===== config.mk =====
export PLATFORM = ihp-sg13g2
export DESIGN_NAME = axi_4_lite_req_arbiter
export DESIGN_NICKNAME = d
export VERILOG_FILES = /design/src/rtl/axi_4_lite_req_arbiter_pkg.sv /design/src/rtl/axi_4_lite_rr_picker.sv /design/src/rtl/axi_4_lite_req_arbiter.sv
export SDC_FILE = /design/constraint.sdc
export NUM_CORES = 1
export LEC_CHECK = 0
export BUFFER_PORTS_ARGS = -buffer_cell sg13g2_buf_2
export CORE_MARGIN = 24
export CORE_UTILIZATION = 45
export DETAILED_ROUTE_END_ITERATION = 8
export PLACE_DENSITY = 0.8
export SKIP_LAST_GASP = 1
export SYNTH_ARGS = -nofsm -noshare
export SYNTH_HDL_FRONTEND = slang
export SYNTH_HIERARCHICAL = 1
export SYNTH_SLANG_ARGS = --single-unit

===== constraint.sdc =====
create_clock -name M_AXI_ACLK -period 3.1 [get_ports M_AXI_ACLK]
set_input_delay 0 -clock M_AXI_ACLK [delete_from_list [all_inputs] [get_ports M_AXI_ACLK]]
set_output_delay 0 -clock M_AXI_ACLK [all_outputs]
set_load 0.01 [all_outputs]

===== src/rtl/axi_4_lite_req_arbiter_pkg.sv =====
// Shared AXI4-Lite widths, response codes and arbiter FSM encodings.
package axi_4_lite_req_arbiter_pkg;

  localparam int C_AXI_ADDR_WIDTH = 32;
  localparam int C_AXI_DATA_WIDTH = 32;

  localparam logic [1:0] RESP_OKAY   = 2'b00;
  localparam logic [1:0] RESP_EXOKAY = 2'b01;
  localparam logic [1:0] RESP_SLVERR = 2'b10;
  localparam logic [1:0] RESP_DECERR = 2'b11;

  typedef enum logic [2:0] {
    ARB_ST_IDLE    = 3'd0,
    ARB_ST_WR_ADDR = 3'd1,
    ARB_ST_WR_RESP = 3'd2,
    ARB_ST_RD_ADDR = 3'd3,
    ARB_ST_RD_DATA = 3'd4,
    ARB_ST_DONE    = 3'd5
  } arb_state_e;

  function automatic logic resp_is_err(input logic [1:0] resp);
    return resp != RESP_OKAY;
  endfunction

endpackage


===== src/rtl/axi_4_lite_rr_picker.sv =====
// Combinational round-robin picker: first requester at or above the pointer,
// wrapping modulo NUM_REQ, wins.
module axi_4_lite_rr_picker #(
  parameter int NUM_REQ = 2,
  parameter int IDX_W   = $clog2(NUM_REQ)
) (
  input  logic [NUM_REQ-1:0] req_i,
  input  logic [IDX_W-1:0]   ptr_i,
  output logic [NUM_REQ-1:0] gnt_o,
  output logic [IDX_W-1:0]   idx_o,
  output logic               any_o
);

  int   cand;
  logic found;

  always_comb begin
    gnt_o = '0;
    idx_o = '0;
    found = 1'b0;
    cand  = 0;
    for (int k = 0; k < NUM_REQ; k++) begin
      cand = int'(ptr_i) + k;
      if (cand >= NUM_REQ) cand = cand - NUM_REQ;
      if (!found && req_i[cand]) begin
        found       = 1'b1;
        gnt_o[cand] = 1'b1;
        idx_o       = IDX_W'(cand);
      end
    end
    any_o = found;
  end

endmodule


===== src/rtl/axi_4_lite_req_arbiter.sv =====
// Round-robin arbiter turning NUM_REQ single-beat register requests into
// AXI4-Lite transactions, one outstanding at a time.
module axi_4_lite_req_arbiter
  import axi_4_lite_req_arbiter_pkg::*;
#(
  parameter int NUM_REQ    = 2,
  parameter int ADDR_WIDTH = C_AXI_ADDR_WIDTH,
  parameter int DATA_WIDTH = C_AXI_DATA_WIDTH
) (
  input  logic                             M_AXI_ACLK,
  input  logic                             M_AXI_ARESET,
  input  logic [NUM_REQ-1:0]               REQ_VALID,
  input  logic [NUM_REQ-1:0]               REQ_WRITE,
  input  logic [NUM_REQ*ADDR_WIDTH-1:0]    REQ_ADDR,
  input  logic [NUM_REQ*DATA_WIDTH-1:0]    REQ_WDATA,
  input  logic [NUM_REQ*DATA_WIDTH/8-1:0]  REQ_WSTRB,
  output logic [NUM_REQ-1:0]               REQ_DONE,
  output logic [DATA_WIDTH-1:0]            RSP_RDATA,
  output logic                             RSP_ERR,
  output logic                             M_AXI_AWVALID,
  input  logic                             M_AXI_AWREADY,
  output logic [ADDR_WIDTH-1:0]            M_AXI_AWADDR,
  output logic [2:0]                       M_AXI_AWPROT,
  output logic                             M_AXI_WVALID,
  input  logic                             M_AXI_WREADY,
  output logic [DATA_WIDTH-1:0]            M_AXI_WDATA,
  output logic [DATA_WIDTH/8-1:0]          M_AXI_WSTRB,
  input  logic                             M_AXI_BVALID,
  output logic                             M_AXI_BREADY,
  input  logic [1:0]                       M_AXI_BRESP,
  output logic                             M_AXI_ARVALID,
  input  logic                             M_AXI_ARREADY,
  output logic [ADDR_WIDTH-1:0]            M_AXI_ARADDR,
  output logic [2:0]                       M_AXI_ARPROT,
  input  logic                             M_AXI_RVALID,
  output logic                             M_AXI_RREADY,
  input  logic [DATA_WIDTH-1:0]            M_AXI_RDATA,
  input  logic [1:0]                       M_AXI_RRESP
);

  localparam int STRB_WIDTH = DATA_WIDTH / 8;
  localparam int IDX_W      = $clog2(NUM_REQ);

  arb_state_e              state_q;
  logic [IDX_W-1:0]        ptr_q, ptr_d;
  logic [NUM_REQ-1:0]      gnt_q, done_q;
  logic [ADDR_WIDTH-1:0]   addr_q;
  logic [DATA_WIDTH-1:0]   wdata_q, rdata_q;
  logic [STRB_WIDTH-1:0]   wstrb_q;
  logic                    awvalid_q, wvalid_q, bready_q, arvalid_q, rready_q, err_q;

  logic [NUM_REQ-1:0]      pick_gnt;
  logic [IDX_W-1:0]        pick_idx;
  logic                    pick_any;
  logic                    aw_fin, w_fin;

  axi_4_lite_rr_picker #(.NUM_REQ(NUM_REQ), .IDX_W(IDX_W)) u_picker (
    .req_i (REQ_VALID),
    .ptr_i (ptr_q),
    .gnt_o (pick_gnt),
    .idx_o (pick_idx),
    .any_o (pick_any)
  );

  assign ptr_d  = (pick_idx == IDX_W'(NUM_REQ - 1)) ? '0 : pick_idx + 1'b1;
  // AW and W may complete in either order; each is finished once its VALID is gone or accepted now.
  assign aw_fin = ~awvalid_q | M_AXI_AWREADY;
  assign w_fin  = ~wvalid_q  | M_AXI_WREADY;

  always_ff @(posedge M_AXI_ACLK or posedge M_AXI_ARESET) begin
    if (M_AXI_ARESET) begin
      state_q   <= ARB_ST_IDLE;
      ptr_q     <= '0;
      gnt_q     <= '0;
      done_q    <= '0;
      addr_q    <= '0;
      wdata_q   <= '0;
      wstrb_q   <= '0;
      rdata_q   <= '0;
      err_q     <= 1'b0;
      awvalid_q <= 1'b0;
      wvalid_q  <= 1'b0;
      bready_q  <= 1'b0;
      arvalid_q <= 1'b0;
      rready_q  <= 1'b0;
    end else begin
      done_q <= '0;
      case (state_q)
        ARB_ST_IDLE: begin
          if (pick_any) begin
            gnt_q  <= pick_gnt;
            ptr_q  <= ptr_d;
            addr_q <= REQ_ADDR[int'(pick_idx)*ADDR_WIDTH +: ADDR_WIDTH];
            if (REQ_WRITE[pick_idx]) begin
              wdata_q   <= REQ_WDATA[int'(pick_idx)*DATA_WIDTH +: DATA_WIDTH];
              wstrb_q   <= REQ_WSTRB[int'(pick_idx)*STRB_WIDTH +: STRB_WIDTH];
              awvalid_q <= 1'b1;
              wvalid_q  <= 1'b1;
              state_q   <= ARB_ST_WR_ADDR;
            end else begin
              arvalid_q <= 1'b1;
              state_q   <= ARB_ST_RD_ADDR;
            end
          end
        end
        ARB_ST_WR_ADDR: begin
          if (M_AXI_AWREADY) awvalid_q <= 1'b0;
          if (M_AXI_WREADY)  wvalid_q  <= 1'b0;
          if (aw_fin && w_fin) begin
            bready_q <= 1'b1;
            state_q  <= ARB_ST_WR_RESP;
          end
        end
        ARB_ST_WR_RESP: begin
          if (M_AXI_BVALID) begin
            bready_q <= 1'b0;
            err_q    <= resp_is_err(M_AXI_BRESP);
            rdata_q  <= '0;
            done_q   <= gnt_q;
            state_q  <= ARB_ST_DONE;
          end
        end
        ARB_ST_RD_ADDR: begin
          if (M_AXI_ARREADY) begin
            arvalid_q <= 1'b0;
            rready_q  <= 1'b1;
            state_q   <= ARB_ST_RD_DATA;
          end
        end
        ARB_ST_RD_DATA: begin
          if (M_AXI_RVALID) begin
            rready_q <= 1'b0;
            err_q    <= resp_is_err(M_AXI_RRESP);
            rdata_q  <= M_AXI_RDATA;
            done_q   <= gnt_q;
            state_q  <= ARB_ST_DONE;
          end
        end
        ARB_ST_DONE: state_q <= ARB_ST_IDLE;
        default:     state_q <= ARB_ST_IDLE;
      endcase
    end
  end

  assign REQ_DONE      = done_q;
  assign RSP_RDATA     = rdata_q;
  assign RSP_ERR       = err_q;
  assign M_AXI_AWVALID = awvalid_q;
  assign M_AXI_AWADDR  = addr_q;
  assign M_AXI_AWPROT  = 3'b000;
  assign M_AXI_WVALID  = wvalid_q;
  assign M_AXI_WDATA   = wdata_q;
  assign M_AXI_WSTRB   = wstrb_q;
  assign M_AXI_BREADY  = bready_q;
  assign M_AXI_ARVALID = arvalid_q;
  assign M_AXI_ARADDR  = addr_q;
  assign M_AXI_ARPROT  = 3'b000;
  assign M_AXI_RREADY  = rready_q;

endmodule


# Word level (Yosys, flattened, before mapping)

Index checks and enable logic that the tools add are counted.

Add/subtract/negate cells: 4
Multipliers: 0
Div/mod/pow operators: 0
Order comparisons: 7
Eq/ne operators: 13
Shift-type cells: 3
Multiplexer cells: 53
Bitwise operators: 5
Reduce and logical (&&, ||, !) cells: 22

Operators with widths:

| operator                | count |
|---|---|
| $mux W32                | 4 |
| $shiftx A64 B7 Y32      | 2 |
| $ge A32 B1 Y1 const B   | 2 |
| $lt A32 B3 Y1 const B   | 2 |
| $pmux W32 S2            | 1 |
| $ge A32 B3 Y1 const B   | 1 |
| $sub A32 B3 Y32 const B | 1 |
| $mux W1                 | 28 |
| $ne A2 B2 Y1 const B    | 9 |
| $mux W3                 | 5 |
| $pmux W3 S5             | 1 |
| $reduce_bool A2 Y1      | 7 |
| $pmux W1 S2             | 6 |
| $reduce_and A3 Y1       | 4 |
| $reduce_and A4 Y1       | 3 |
| $mux W2                 | 5 |
| $shiftx A8 B4 Y4        | 1 |
| $eq A3 B2 Y1 const B    | 2 |
| $reduce_and A5 Y1       | 1 |
| $logic_and A1 B1 Y1     | 4 |
| $pmux W2 S2             | 1 |
| $eq A3 B1 Y1 const B    | 1 |
| $eq A3 B3 Y1 const B    | 1 |
| $logic_not A3 Y1        | 1 |
| other kinds (11)        | 14 |

Flip-flop bits (word level): 114
Latch bits: 0
Bits in writable memories: 0
ROM bits: 0
Input bits: 183
Output and inout port bits: 146
Word-level logic and storage cells: 121
Memories kept: 0

# Logic depth before layout (Yosys ltp)

Gate-level depths: netlist (run 1).

Word-level depth: 14
Gate-level depth with buffers: 8
Depth with buffers taken out: 6

# Modules after synthesis

The synthesis (run 1) kept the hierarchy.

Modules (own cells, without submodules):

| module                 | times used | cells each | area each (um^2) | seq. area each (um^2) |
|---|---|---|---|---|
| axi_4_lite_req_arbiter | 1          | 519        | 9769.3           | 5584.7 |
| axi_4_lite_rr_picker   | 1          | 6          | 49.0             | 0.0 |

# Least setup slack after synthesis (run 1)

OpenSTA, ideal clock, no wires.

Path kind: register to register
Start point: register ptr_q
End point: register wdata_q[10] (netlist: M_AXI_WDATA[10])
Setup time: 0.122 ns
Data arrival time: 1.036 ns
Data required time: 2.978 ns
Slack: 1.943 ns
Cell stages (with the launch flop): 8
Buffers on the path: 3
Clock period less this slack: 1.157 ns
Path through: dfrbpq_1 nand2b_1 and2_1 buf_1 buf_2 buf_1 mux2_1 mux2_1

Word-level cells in the longest chain between the ends: 12
Elaborated cells between the ends (all ways): 23
Those cells by class: 3 x add/sub; 2 x order compare; 1 x shift; 14 x mux; 3 x reduce/logical

RTL lines:

| item                                                                       | RTL line                     | source |
|---|---|---|
| from (decl)                                                                | axi_4_lite_req_arbiter.sv:45 | `logic [IDX_W-1:0] ptr_q, ptr_d;` |
| from (signal assigned)                                                     | axi_4_lite_req_arbiter.sv:92 | `ptr_q <= ptr_d;` |
| parallel branches: the longest is 8 deep, another holds $sub A32 B3 Y32    | n/a                          |  |
| $mux W1 *                                                                  | axi_4_lite_rr_picker.sv:25   | `if (!found && req_i[cand]) begin` |
| via pick_idx                                                               | axi_4_lite_req_arbiter.sv:53 | `logic [IDX_W-1:0] pick_idx;` |
| parallel branches: the longest is 3 deep, another holds $shiftx A64 B7 Y32 | n/a                          |  |
| to (signal assigned)                                                       | axi_4_lite_req_arbiter.sv:95 | `wdata_q <= REQ_WDATA[int'(pick_idx)*DATA_WIDTH +: DATA_WIDTH];` |
| to (decl)                                                                  | axi_4_lite_req_arbiter.sv:48 | `logic [DATA_WIDTH-1:0] wdata_q, rdata_q;` |

Mark *: on every way through the listed nets, which the timed path passes. The select of a mux whose other input is x is not followed.
A chain may end at the register's enable or synchronous reset.

# Final worst setup path (run 1)

Start point: register ptr_q
End point: register addr_q[7] (netlist: M_AXI_ARADDR[7])

Word-level cells in the longest chain between the ends: 10
Elaborated cells between the ends (all ways): 21
Those cells by class: 3 x add/sub; 2 x order compare; 1 x shift; 12 x mux; 3 x reduce/logical

RTL lines:

| item                                                                    | RTL line                     | source |
|---|---|---|
| parallel branches: the longest is 8 deep, another holds $sub A32 B3 Y32 | n/a                          |  |
| $mux W1 *                                                               | axi_4_lite_rr_picker.sv:25   |  |
| via pick_idx                                                            | axi_4_lite_req_arbiter.sv:53 |  |
| $shiftx A64 B7 Y32 *                                                    | axi_4_lite_req_arbiter.sv:93 | `addr_q <= REQ_ADDR[int'(pick_idx)*ADDR_WIDTH +: ADDR_WIDTH];` |
| to (signal assigned)                                                    | axi_4_lite_req_arbiter.sv:93 |  |
| to (decl)                                                               | axi_4_lite_req_arbiter.sv:47 | `logic [ADDR_WIDTH-1:0] addr_q;` |

Marked as above.

==> impl_metrics.csv, run 1 <==
group,metric,value,unit
setup_path,cp_slowest_stage_delay,0.42,ns
timing,period_utilisation_layout,70.80,%
timing,max_fanout_violation_count,1,
global_routing,grt_start_max_net_pins,17,
min_path,timing.hold.worst_path_depth,4,
setup_path,ff2ff_path_depth,11,
cells_and_area,stdcell_area,17110,sq um
timing,setup_viol_count_final,0,
routing,drt-vias-per-instance,5.752,
cts,cts_resized,0,
cts,clock_tree.htree_level_count,5,
power_and_ir_drop,p_leak,472.3,nW
logic_synthesis,postSynthCellCount,525,
timing,fin_tns_setup,0,ns
routing,drt_pre_antenna_iters,5,
global_routing,antenna_found_initial,0,
setup_path,worstSetupStartpointType,"register",
run_status,outcome,"complete, but fails checks",
routing,routed_wire_length_per_instance,34.27,um
timing,timing_worst_slew_pin_value,0.3514,ns
logic_synthesis,synth_top_area_share,56.88,%
power_and_ir_drop,total_power,7.336,mW
logic_synthesis,synthXorXnorAreaFrac,0,%
cells_and_area,fin_cells,1082,
power_and_ir_drop,pwr_density,428.8,nW/um^2
logic_synthesis,muxShareOfSynthArea,14.23,%
logic_synthesis,synth_simple_gate_area_share,8.686,%
cells_and_area,post-route-util,80.82,%
routing,wl,37080,um
logic_synthesis,synthDistinctLibCells,24,
logic_synthesis,main_combinational_cell_family_by_area_after_synthesis,"multiplexers",
floorplanning,floorplan.die.width,195.7,um
timing,slew_headroom,85.99,%
timing,worst_hold_slack,0.02555,ns
setup_path,number_of_cells_on_the_critical_path,11,
timing,final_hold_violating_endpoints,0,
setup_path,criticalPathCategory,"register to register",
setup_path,cpMaxStageDelayCell,"sg13g2_dlygate4sd3_1",
setup_path,arrival_time_at_the_worst_endpoint,2.42,ns
min_path,worstHoldPathType,"primary input to register",
routing,via_count,6224,
setup_path,critPathBufInv,6,
routing,ant_nets,0,
timing,unrepaired_setup_endpoints_after_global_routing,"false",
global_routing,wire_length_of_the_first_global_routing_pass,52750,um
setup_path,endpoint_kind,"register",
global_routing,overflow,0,
timing,final_critical_path_setup_slack,0.9051,ns
routing,detailroute.wirelength.metal4,2339,um
setup_path,path_max_fanout,8,
place,half_perimeter_wire_length_after_placement,22540,um
logic_synthesis,synth_compound_gate_area_share,11.17,%
cells_and_area,finalNetCount,1253,
cts,clock_network_latency_to_the_later_pin_of_the_worst_skew_pair,0.36,ns
logic_synthesis,ys_top_cells_by_area,"sg13g2_dfrbpq_1 57%, sg13g2_mux2_1 14%, sg13g2_buf_1 4.3%",
logic_synthesis,synth-seq-cells,114,
run_status,violations,"max-fanout violations",
routing,metal2Wirelength,19810,um
logic_synthesis,syn_area,9820,sq um
place,detailed_place.area,12570,sq um
floorplanning,core-area,21170,sq um
floorplanning,die_height,195.7,um
cts,worst_setup_hold_path_clk_slew,0.02,ns
floorplanning,num_tap_cells,0,
cells_and_area,drive_above_1_share,34.38,%
setup_path,timing.critical_path.cells,"nand2b_1 > and2_1 > buf_1 > buf_1 > buf_1 > buf_1 > buf_1 > nor2b_1 > a21oi_1 > dlygate4sd3_1 > o21ai_1",
logic_synthesis,ys_seq_area_share,56.88,%
timing,timing_max_transition_violations_final,0,
cts,cts_made_buffers,49,
cells_and_area,area_growth_syn_to_layout,74.22,%
cts,tritoncts,"done",
routing,drt_iter0_drc,452,
logic_synthesis,synthDominantAreaCellType,"sg13g2_dfrbpq_1",
cells_and_area,final_layout_fill_cell_count,657,
floorplanning,dieArea,38310,sq um
global_routing,first_global_vias,6136,
floorplanning,io_pins,329,
timing,max_freq,0.4556,GHz
cts,cts_post_setup_buffers_inserted,0,
routing,wl_metal3,14910,um
power_and_ir_drop,worst_ir_drop_vdd,6256,uV
floorplanning,rows,38,
cts,clk_root_buffer_cell,"sg13g2_buf_8",
setup_path,worst-endpoint-required,3.33,ns
place,finalWeightedCongestion,0.6210,
timing,final.min_clock_period,2.195,ns
run,maxCapViolCount,0,
setup_path,critical-path-top-cell-by-count,"sg13g2_buf_1",
cts,clkSinkCount,114,
routing,top_layer_used,"Metal5",
logic_synthesis,synth.avg_cell_area,18.70,sq um
routing,remaining_drc_errors,0,
global_routing,tot_gr_track_use,12.50,%
place,placed_cell_count,838,
place,buffer_ports.inserted,322,
cells_and_area,diodes,0,
timing,skew,0.007836,ns
place,place_ws,1.431,ns
logic_synthesis,ys_warn_count,4,
setup_path,cpLargestDelayFamily,"buffers and inverters",
cts,clock_path_buffers,3,
floorplanning,initial_standard_cell_utilization_of_the_core,46.39,%
power breakdown:
group	internal, mW	switching [mW]
combinational	1.07	0.992
clock	1.54	0.624
sequential	2.83	0.279
total	5.44	1.90
cells by family (layout without fill, tap and decap cells):
group                  after synthesis  count (layout)
and+or+nand+nor                    101             101
AOI/OAI and AO/OA                  114             114
other                                1               6
muxes                               77              77
buffers and inverters              118             670
DFF                                114             114
Yosys cell counts, drive strengths merged:
library cell	instances
nor4	2
inv	44
nand2	37
buf	74
a21o	1
and2	3
a22oi	33
tielo	1
and3	1
nor3	4
nand3b	3
o21ai	40
or2	2
nand2b	4
dfrbpq	114
mux2	77
nand3	2
a21oi	40
nor2b	33
nor2	10
per-layer routing:
metal,vias to the layer above,global-route usage (%)
Metal1,2927,-
Metal2,2982,33.46
Metal3,309,17.63
Metal4,6,0.8018
Metal5,-,0
flip-flops by register name (all words and copies together), names as in the netlist, 2 cells and up:
signal        flops
M_AXI_ARADDR     32
M_AXI_WDATA      32
M_AXI_WSTRB       4
REQ_DONE          2
RSP_RDATA        32
gnt_q             2
state_q           3
worst reg2reg max path: cells and delay by family (launching register included):
family          cells  stage delay, ns
simple gates        3            0.37
flops               1            0.19
compound gates      2            0.18
buf+inv             6            1.33
cell usage in the layout, fill, tap and decap left out, types with 3 or more instances in the layout:
cell type / synthesis / final
sg13g2_buf_2: 9 / 322
sg13g2_mux2_1: 77 / 77
sg13g2_nor2_1: 9 / 9
sg13g2_nand2_1: 37 / 37
sg13g2_buf_1: 58 / 60
sg13g2_buf_8: 4 / 33
sg13g2_nand3b_1: 3 / 3
sg13g2_nand2b_1: 4 / 4
sg13g2_a22oi_1: 33 / 33
sg13g2_tielo: 1 / 6
sg13g2_dfrbpq_1: 114 / 114
sg13g2_inv_1: 44 / 58
sg13g2_nor3_1: 4 / 4
sg13g2_and2_1: 3 / 3
sg13g2_dlygate4sd3_1: 0 / 181
sg13g2_a21oi_1: 40 / 40
sg13g2_buf_16: 0 / 16
sg13g2_nor2b_1: 33 / 33
sg13g2_o21ai_1: 40 / 40
what timing repair did:
action,in CTS,in global routing
endpoints found under the hold margin,113,0
hold buffers,181,0
setup endpoints to repair,0,0
path summary, 6_finish.rpt:
path	from	slack, ns	to
max in group asynchronous	M_AXI_ARESET	1.94	M_AXI_WDATA[12]$_DFFE_PP0P_
max	ptr_q$_DFFE_PP0P_	0.91	M_AXI_ARADDR[7]$_DFFE_PP0P_
min in group asynchronous	M_AXI_ARESET	0.36	RSP_RDATA[7]$_DFFE_PP0P_
max reg2reg	ptr_q$_DFFE_PP0P_	0.91	M_AXI_ARADDR[7]$_DFFE_PP0P_
min	REQ_WRITE[0]	0.03	M_AXI_ARVALID$_DFFE_PP0P_
min reg2reg	gnt_q[0]$_DFFE_PP0P_	0.28	REQ_DONE[0]$_DFF_PP0_
area by class of cell:
class | count | area, sq um | area share [%]
Tie cell | 6 | 43.55 | 0.2545
Clock buffer | 49 | 1504 | 8.792
Clock inverter | 14 | 76.20 | 0.4454
Inverter | 44 | 239.5 | 1.400
Sequential cell | 114 | 5585 | 32.64
Multi-Input combinational cell | 292 | 3348 | 19.57
Timing Repair Buffer | 563 | 6312 | 36.90
No activity file was read; power rests on OpenSTA's default activity.
==> inputs of run 2 (changes only) <==
--- a/config.mk
+++ b/config.mk
@@ -5,11 +5,12 @@
 export SDC_FILE = /design/constraint.sdc
 export NUM_CORES = 1
 export LEC_CHECK = 0
+export ABC_AREA = 1
 export BUFFER_PORTS_ARGS = -buffer_cell sg13g2_buf_2
 export CORE_MARGIN = 24
-export CORE_UTILIZATION = 45
+export CORE_UTILIZATION = 42
 export DETAILED_ROUTE_END_ITERATION = 8
-export PLACE_DENSITY = 0.8
+export PLACE_DENSITY = 0.78
 export SKIP_LAST_GASP = 1
 export SYNTH_ARGS = -nofsm -noshare
 export SYNTH_HDL_FRONTEND = slang
==> constraint.sdc (replaced) <==
create_clock -name M_AXI_ACLK -period 1.9 [get_ports M_AXI_ACLK]
set_input_delay 0 -clock M_AXI_ACLK [delete_from_list [all_inputs] [get_ports M_AXI_ACLK]]
set_output_delay 0 -clock M_AXI_ACLK [all_outputs]
set_load 0.01 [all_outputs]
==> impl_metrics.csv, run 2 <==
group,metric,value,unit
min_path,hold_path_sink,"M_AXI_ARVALID$_DFFE_PP0P_",
timing,worst_hold_slack,0.01997,ns
floorplanning,initial_standard_cell_utilization_of_the_core,42.94,%
routing,remaining_drc_errors,0,
setup_path,endpoint_kind,"register",
logic_synthesis,syn_area,10040,sq um
setup_path,worst-r2r-setup-slack,0.15,ns
setup_path,ff2ff_path_depth,10,
global_routing,wire_length_of_the_first_global_routing_pass,53740,um
logic_synthesis,ys_warn_count,4,
floorplanning,floorplan.die.width,202.6,um
routing,wl,36670,um
timing,max_fanout_violation_count,1,
cells_and_area,finalNetCount,1386,
logic_synthesis,leading_post_synthesis_cells_by_instance_count,"142 x sg13g2_o21ai_1, 114 x sg13g2_dfrbpq_1, 83 x sg13g2_nand2_1",
setup_path,worstSetupStartpointType,"register",
setup_path,worst-endpoint-required,2.14,ns
min_path,timing.hold.worst_path_depth,6,
routing,drt-vias-per-instance,5.621,
timing,period_utilisation_layout,92.24,%
cells_and_area,mostFrequentLayoutCells,"326 x sg13g2_buf_2, 184 x sg13g2_dlygate4sd3_1, 142 x sg13g2_o21ai_1, 114 x sg13g2_dfrbpq_1, 83 x sg13g2_nand2_1",
floorplanning,io_pins,329,
logic_synthesis,ys_seq_area_share,55.65,%
floorplanning,dieArea,41040,sq um
floorplanning,num_tap_cells,0,
place,buffer_ports.inserted,322,
routing,drt_pre_antenna_iters,5,
timing,final.min_clock_period,1.753,ns
timing,unrepaired_setup_endpoints_after_global_routing,"false",
cts,clock_path_buffers,3,
cells_and_area,drive_above_1_share,31.44,%
cells_and_area,stdcell_area,17410,sq um
routing,ant_nets,0,
routing,via_count,6830,
logic_synthesis,synthDistinctLibCells,24,
run,maxCapViolCount,0,
cts,tritoncts,"done",
setup_path,crit-reg2reg-launch,"ptr_q$_DFFE_PP0P_",
run_status,violations,"max-fanout violations",
logic_synthesis,synth-seq-cells,114,
cts,cts_made_buffers,49,
logic_synthesis,ys_top_cells_by_area,"sg13g2_dfrbpq_1 56%, sg13g2_o21ai_1 13%, sg13g2_nand2b_1 6.5%",
routing,drt_iter0_drc,462,
timing,skew,0.009170,ns
timing,setup_viol_count_final,0,
setup_path,path_max_fanout,8,
floorplanning,core-area,23370,sq um
timing,final_hold_violating_endpoints,0,
cells_and_area,diodes,0,
logic_synthesis,yosys_most_used_dff,"sg13g2_dfrbpq_1",
timing,timing_max_transition_violations_final,0,
logic_synthesis,synth.avg_cell_area,15.61,sq um
place,detailed_place.area,12820,sq um
run_status,outcome,"complete, but fails checks",
min_path,hp-start,"REQ_WRITE[1]",
cts,cts_post_setup_buffers_inserted,0,
power_and_ir_drop,worst_ir_drop_vdd,8775,uV
routing,routed_wire_length_per_instance,30.18,um
global_routing,overflow,0,
logic_synthesis,postSynthCellCount,643,
cells_and_area,final_layout_fill_cell_count,911,
cts,clkSinkCount,114,
cells_and_area,final_common_cell,"sg13g2_buf_2",
logic_synthesis,synth_most_common_cell,"sg13g2_o21ai_1",
place,half_perimeter_wire_length_after_placement,24560,um
min_path,worstHoldPathType,"primary input to register",
power_and_ir_drop,pwr_density,725.4,nW/um^2
timing,timing_worst_slew_pin_value,0.2600,ns
global_routing,antenna_found_initial,0,
cts,clock_network_latency_to_the_later_pin_of_the_worst_skew_pair,0.37,ns
setup_path,criticalPathCategory,"register to register",
global_routing,grt_start_max_net_pins,17,
cts,clk_root_buffer_cell,"sg13g2_buf_8",
timing,slew_headroom,89.63,%
global_routing,first_global_vias,6705,
logic_synthesis,synth_top_area_share,55.65,%
global_routing,tot_gr_track_use,11.70,%
place,finalWeightedCongestion,0.6084,
timing,fin_tns_setup,0,ns
setup_path,arrival_time_at_the_worst_endpoint,2.00,ns
cts,worst_setup_hold_path_clk_slew,0.02,ns
floorplanning,die_height,202.6,um
power_and_ir_drop,p_leak,577.7,nW
cts,clock_tree.htree_level_count,5,
logic_synthesis,synthDominantAreaCellType,"sg13g2_dfrbpq_1",
setup_path,timing.rr.end,"M_AXI_WSTRB[0]$_DFFE_PP0P_",
floorplanning,rows,40,
routing,metal2Wirelength,20690,um
timing,max_freq,0.5706,GHz
cells_and_area,area_growth_syn_to_layout,73.51,%
routing,wl_metal3,13860,um
power_and_ir_drop,total_power,12.63,mW
routing,detailroute.wirelength.metal4,2092,um
run 2: changes by cell type after synthesis, moves of 3 or more:
cell,previous run,this run
sg13g2_inv_1,44,47
sg13g2_nor3_1,4,0
sg13g2_a22oi_1,33,0
sg13g2_nor2_1,9,44
sg13g2_nand2_1,37,83
sg13g2_nor2b_1,33,4
sg13g2_nand2b_1,4,72
sg13g2_buf_4,3,9
sg13g2_nand3_1,2,7
sg13g2_mux2_1,77,1
sg13g2_o21ai_1,40,142
run 2: final cells by class:
type,count,area [sq um],share of cell area (%)
clock buffers,49,1504,8.638
clock inverters,14,76.20,0.4376
inverters,49,275.8,1.584
multi-input cells,400,3436,19.74
flip-flops and latches,114,5585,32.07
tie cells,6,43.55,0.2501
repair buffers,583,6492,37.28
run 2: timing repair:
action	in CTS	in global routing
hold buffers	184	0
hold endpoints to repair	111	0
endpoints found under the setup margin	0	15
gates resized for setup	0	3
run 2: worst max-delay path by stage:
| stage | depth (start not counted) | from | slack (ns) | endpoint |
|---|---|---|---|---|
| finish | 10 | ptr_q$_DFFE_PP0P_ | 0.15 | M_AXI_WSTRB[0]$_DFFE_PP0P_ |
| global route | 10 | ptr_q$_DFFE_PP0P_ | 0.03 | M_AXI_WSTRB[0]$_DFFE_PP0P_ |
| CTS | 10 | ptr_q$_DFFE_PP0P_ | 0.09 | M_AXI_WDATA[8]$_DFFE_PP0P_ |
| detailed placement | 8 | state_q[2]$_DFFE_PP0P_ | 0.44 | M_AXI_ARADDR[22]$_DFFE_PP0P_ |
| global placement | 8 | state_q[2]$_DFFE_PP0P_ | 0.52 | M_AXI_ARADDR[22]$_DFFE_PP0P_ |
| floorplan | 1 | M_AXI_ARESET | 0.69 | M_AXI_ARADDR[0]$_DFFE_PP0P_ |
run 2: logic make-up after synthesis:
family | count (synthesis) | synth area share [%]
and+or+nand+nor | 218 | 17.70
AOI/OAI and AO/OA | 181 | 16.36
buffers and inverters | 128 | 10.03
DFF | 114 | 55.65
muxes | 1 | 0.1808
other | 1 | 0.07232
run 2: routing by layer:
layer   GRT usage, %  part of all wire, %  vias to the layer above
Metal3         15.49                   38                      303
Metal4        0.7233                  5.7                        4
Metal5             0                0.082                        -
Metal1             -                    -                     3265
Metal2         32.65                   56                     3258
run 2: per-stage QoR:
| stage | util, % | setup slack [ns] | instances |
|---|---|---|---|
| CTS | 74.49 | 0.08810 | 1215 |
| finish | 74.51 | 0.1474 | 1215 |
| floorplan | - | 0.6931 | 648 |
| global placement | 54.87 | 0.5178 | 968 |
| global route | 74.51 | 0.02553 | 1215 |
| detailed placement | 54.87 | 0.4443 | 968 |
run 2: power by group:
part	total [mW]	switching (mW)	internal, mW
combinational	3.84	1.99	1.85
sequential	5.29	0.484	4.80
clock	3.51	0.996	2.51
total	12.6	3.47	9.16
run 2: critical path, stage by stage, from the launching register on:
cell,delay (ns)
sg13g2_dfrbpq_1,0.19
sg13g2_nand2_1,0.05
sg13g2_nand2_1,0.09
sg13g2_buf_2,0.15
sg13g2_buf_1,0.18
sg13g2_buf_2,0.17
sg13g2_buf_1,0.18
sg13g2_nand2b_1,0.09
sg13g2_o21ai_1,0.06
sg13g2_dlygate4sd3_1,0.41
sg13g2_o21ai_1,0.06
==> inputs of run 3 (changes only) <==
--- a/config.mk
+++ b/config.mk
@@ -10,6 +10,7 @@
 export CORE_MARGIN = 24
 export CORE_UTILIZATION = 42
 export DETAILED_ROUTE_END_ITERATION = 8
+export GPL_TIMING_DRIVEN = 0
 export PLACE_DENSITY = 0.78
 export SKIP_LAST_GASP = 1
 export SYNTH_ARGS = -nofsm -noshare
==> impl_metrics.csv, run 3 (same netlist as run 2, synthesis figures left out) <==
group,metric,value,unit
floorplanning,dieArea,41040,sq um
routing,via_count,7130,
cells_and_area,drive_above_1_share,32.24,%
power_and_ir_drop,pwr_density,721.0,nW/um^2
setup_path,worst-endpoint-required,2.14,ns
setup_path,worstSetupStartpointType,"register",
timing,timing_worst_slew_pin_value,0.2560,ns
floorplanning,initial_standard_cell_utilization_of_the_core,42.94,%
min_path,worstHoldPathType,"primary input to register",
place,finalWeightedCongestion,0.6139,
global_routing,use_metal3,16.81,%
routing,drt_pre_antenna_iters,4,
cells_and_area,area_growth_syn_to_layout,79.59,%
floorplanning,num_tap_cells,0,
setup_path,path_max_fanout,8,
cells_and_area,diodes,0,
setup_path,cp_slowest_stage_delay,0.39,ns
routing,drt-vias-per-instance,5.592,
routing,wl,40070,um
floorplanning,core-area,23370,sq um
global_routing,antenna_found_initial,0,
global_routing,tot_gr_track_use,12.68,%
cts,clk_root_buffer_cell,"sg13g2_buf_8",
place,buffer_ports.inserted,322,
global_routing,grtUsagemetal2,35.40,%
cts,clock_network_latency_to_the_later_pin_of_the_worst_skew_pair,0.36,ns
setup_path,timing.critical_path.cells,"buf_8 > buf_1 > nor3_2 > nand2_1 > inv_2 > nor2_1 > buf_4 > buf_1 > nand2_1 > o21ai_1 > dlygate4sd3_1",
setup_path,arrival_time_at_the_worst_endpoint,2.03,ns
cts,clock_path_buffers,3,
run_status,outcome,"complete, but fails checks",
global_routing,first_global_vias,7076,
cts,worst_setup_hold_path_clk_slew,0.02,ns
global_routing,overflow,0,
timing,skew,0.005253,ns
cts,clkSinkCount,114,
place,half_perimeter_wire_length_after_placement,26530,um
setup_path,criticalPathCategory,"register to register",
floorplanning,rows,40,
timing,timing_max_transition_violations_final,0,
floorplanning,floorplan.die.width,202.6,um
cts,tritoncts,"done",
timing,worst_hold_slack,0.03341,ns
setup_path,critPathBufInv,6,
cells_and_area,mostFrequentLayoutCells,"341 x sg13g2_buf_2, 184 x sg13g2_dlygate4sd3_1, 142 x sg13g2_o21ai_1, 114 x sg13g2_dfrbpq_1, 104 x sg13g2_buf_1",
global_routing,gr-max-usage-layer,"Metal2",
timing,unrepaired_setup_endpoints_after_global_routing,"true",
cells_and_area,finalNetCount,1446,
setup_path,cpMaxStageDelayCell,"sg13g2_dlygate4sd3_1",
cells_and_area,final_layout_fill_cell_count,916,
cells_and_area,final_common_cell,"sg13g2_buf_2",
timing,final.min_clock_period,1.788,ns
cts,cts_made_buffers,49,
setup_path,endpoint_kind,"register",
timing,final_hold_violating_endpoints,0,
routing,ant_nets,0,
power_and_ir_drop,worst_ir_drop_vdd,18300,uV
power_and_ir_drop,total_power,12.99,mW
global_routing,wire_length_of_the_first_global_routing_pass,58150,um
routing,remaining_drc_errors,0,
timing,max_freq,0.5594,GHz
power_and_ir_drop,p_leak,540.0,nW
floorplanning,die_height,202.6,um
floorplanning,io_pins,329,
timing,final_critical_path_setup_slack,0.1125,ns
global_routing,gr-usage-metal4,0.7445,%
cts,clock_tree.htree_level_count,5,
timing,slew_headroom,89.79,%
global_routing,grt_start_max_net_pins,17,
setup_path,cpLargestDelayFamily,"buffers and inverters",
place,place_ws,0.2503,ns
timing,period_utilisation_layout,94.08,%
run,maxCapViolCount,0,
timing,max_fanout_violation_count,1,
timing,setup_viol_count_final,0,
routing,routed_wire_length_per_instance,31.43,um
run_status,violations,"max-fanout violations",
routing,drt_iter0_drc,575,
cts,cts_post_setup_buffers_inserted,0,
-- run 3: cell types whose count changed in the layout (fill, tap and decap cells not counted) --
| cell | previous run | this run |
|---|---|---|
| sg13g2_buf_1 | 73 | 104 |
| sg13g2_buf_4 | 0 | 9 |
| sg13g2_buf_8 | 33 | 38 |
| sg13g2_buf_2 | 326 | 341 |
-- run 3: timing repair --
action / CTS / global route
resized for setup: 0 / 12
setup endpoints to repair: 0 / 49
hold buffers: 184 / 0
endpoints found under the hold margin: 109 / 0
-- run 3: metal layers --
metal	up-vias	routed length (um)	part of all wire (%)
Metal3	325	15160	38
Metal4	3	2264	5.7
Metal5	-	10	0.025
Metal2	3413	22640	56
Metal1	3389	-	-
-- run 3: power by group --
group | internal, mW | switching (mW)
Sequential | 4.80 | 0.462
Clock | 2.51 | 0.991
Combinational | 2.08 | 2.14
-- run 3: worst min-delay path: stages --
cell            delay (ns)
sg13g2_buf_2          0.08
sg13g2_nand2_2        0.05
sg13g2_nand2_1        0.05
sg13g2_buf_1          0.07
sg13g2_mux2_1         0.08
-- run 3: per-stage QoR --
step	instances	setup TNS (ns)	area, sq um	util [%]
2_1_floorplan	648	0	10070	-
3_3_place_gp	970	0	12990	55.61
3_5_place_dp	1028	0	13420	57.41
4_1_cts	1275	0	18000	77.03
5_1_grt	1275	-0.007585	18020	77.12
6_report	1275	0	18020	77.12
-- run 3: area by class of cell --
cell class | count | area (sq um) | area share, %
tie | 6 | 43.55 | 0.2416
timing repair buffer | 564 | 6369 | 35.34
inverter | 49 | 275.8 | 1.530
multi-input combinational | 400 | 3436 | 19.07
clock inverter | 14 | 76.20 | 0.4228
buffer | 79 | 733.0 | 4.067
clock buffer | 49 | 1504 | 8.346
sequential | 114 | 5585 | 30.99
-- run 3: path summary, 6_finish.rpt --
kind	from	to	slack, ns	cells past startpoint
worst max register to register	state_q[0]$_DFFE_PP0P_	RSP_RDATA[30]$_DFFE_PP0P_	0.11	11
min in group asynchronous	M_AXI_ARESET	M_AXI_WDATA[4]$_DFFE_PP0P_	0.16	4
worst min-delay path	REQ_VALID[1]	gnt_q[1]$_DFFE_PP0P_	0.03	5
worst max-delay path	state_q[0]$_DFFE_PP0P_	RSP_RDATA[30]$_DFFE_PP0P_	0.11	11
worst min register to register	gnt_q[1]$_DFFE_PP0P_	REQ_DONE[1]$_DFF_PP0_	0.28	1
max in group asynchronous	M_AXI_ARESET	RSP_RDATA[24]$_DFFE_PP0P_	1.10	6
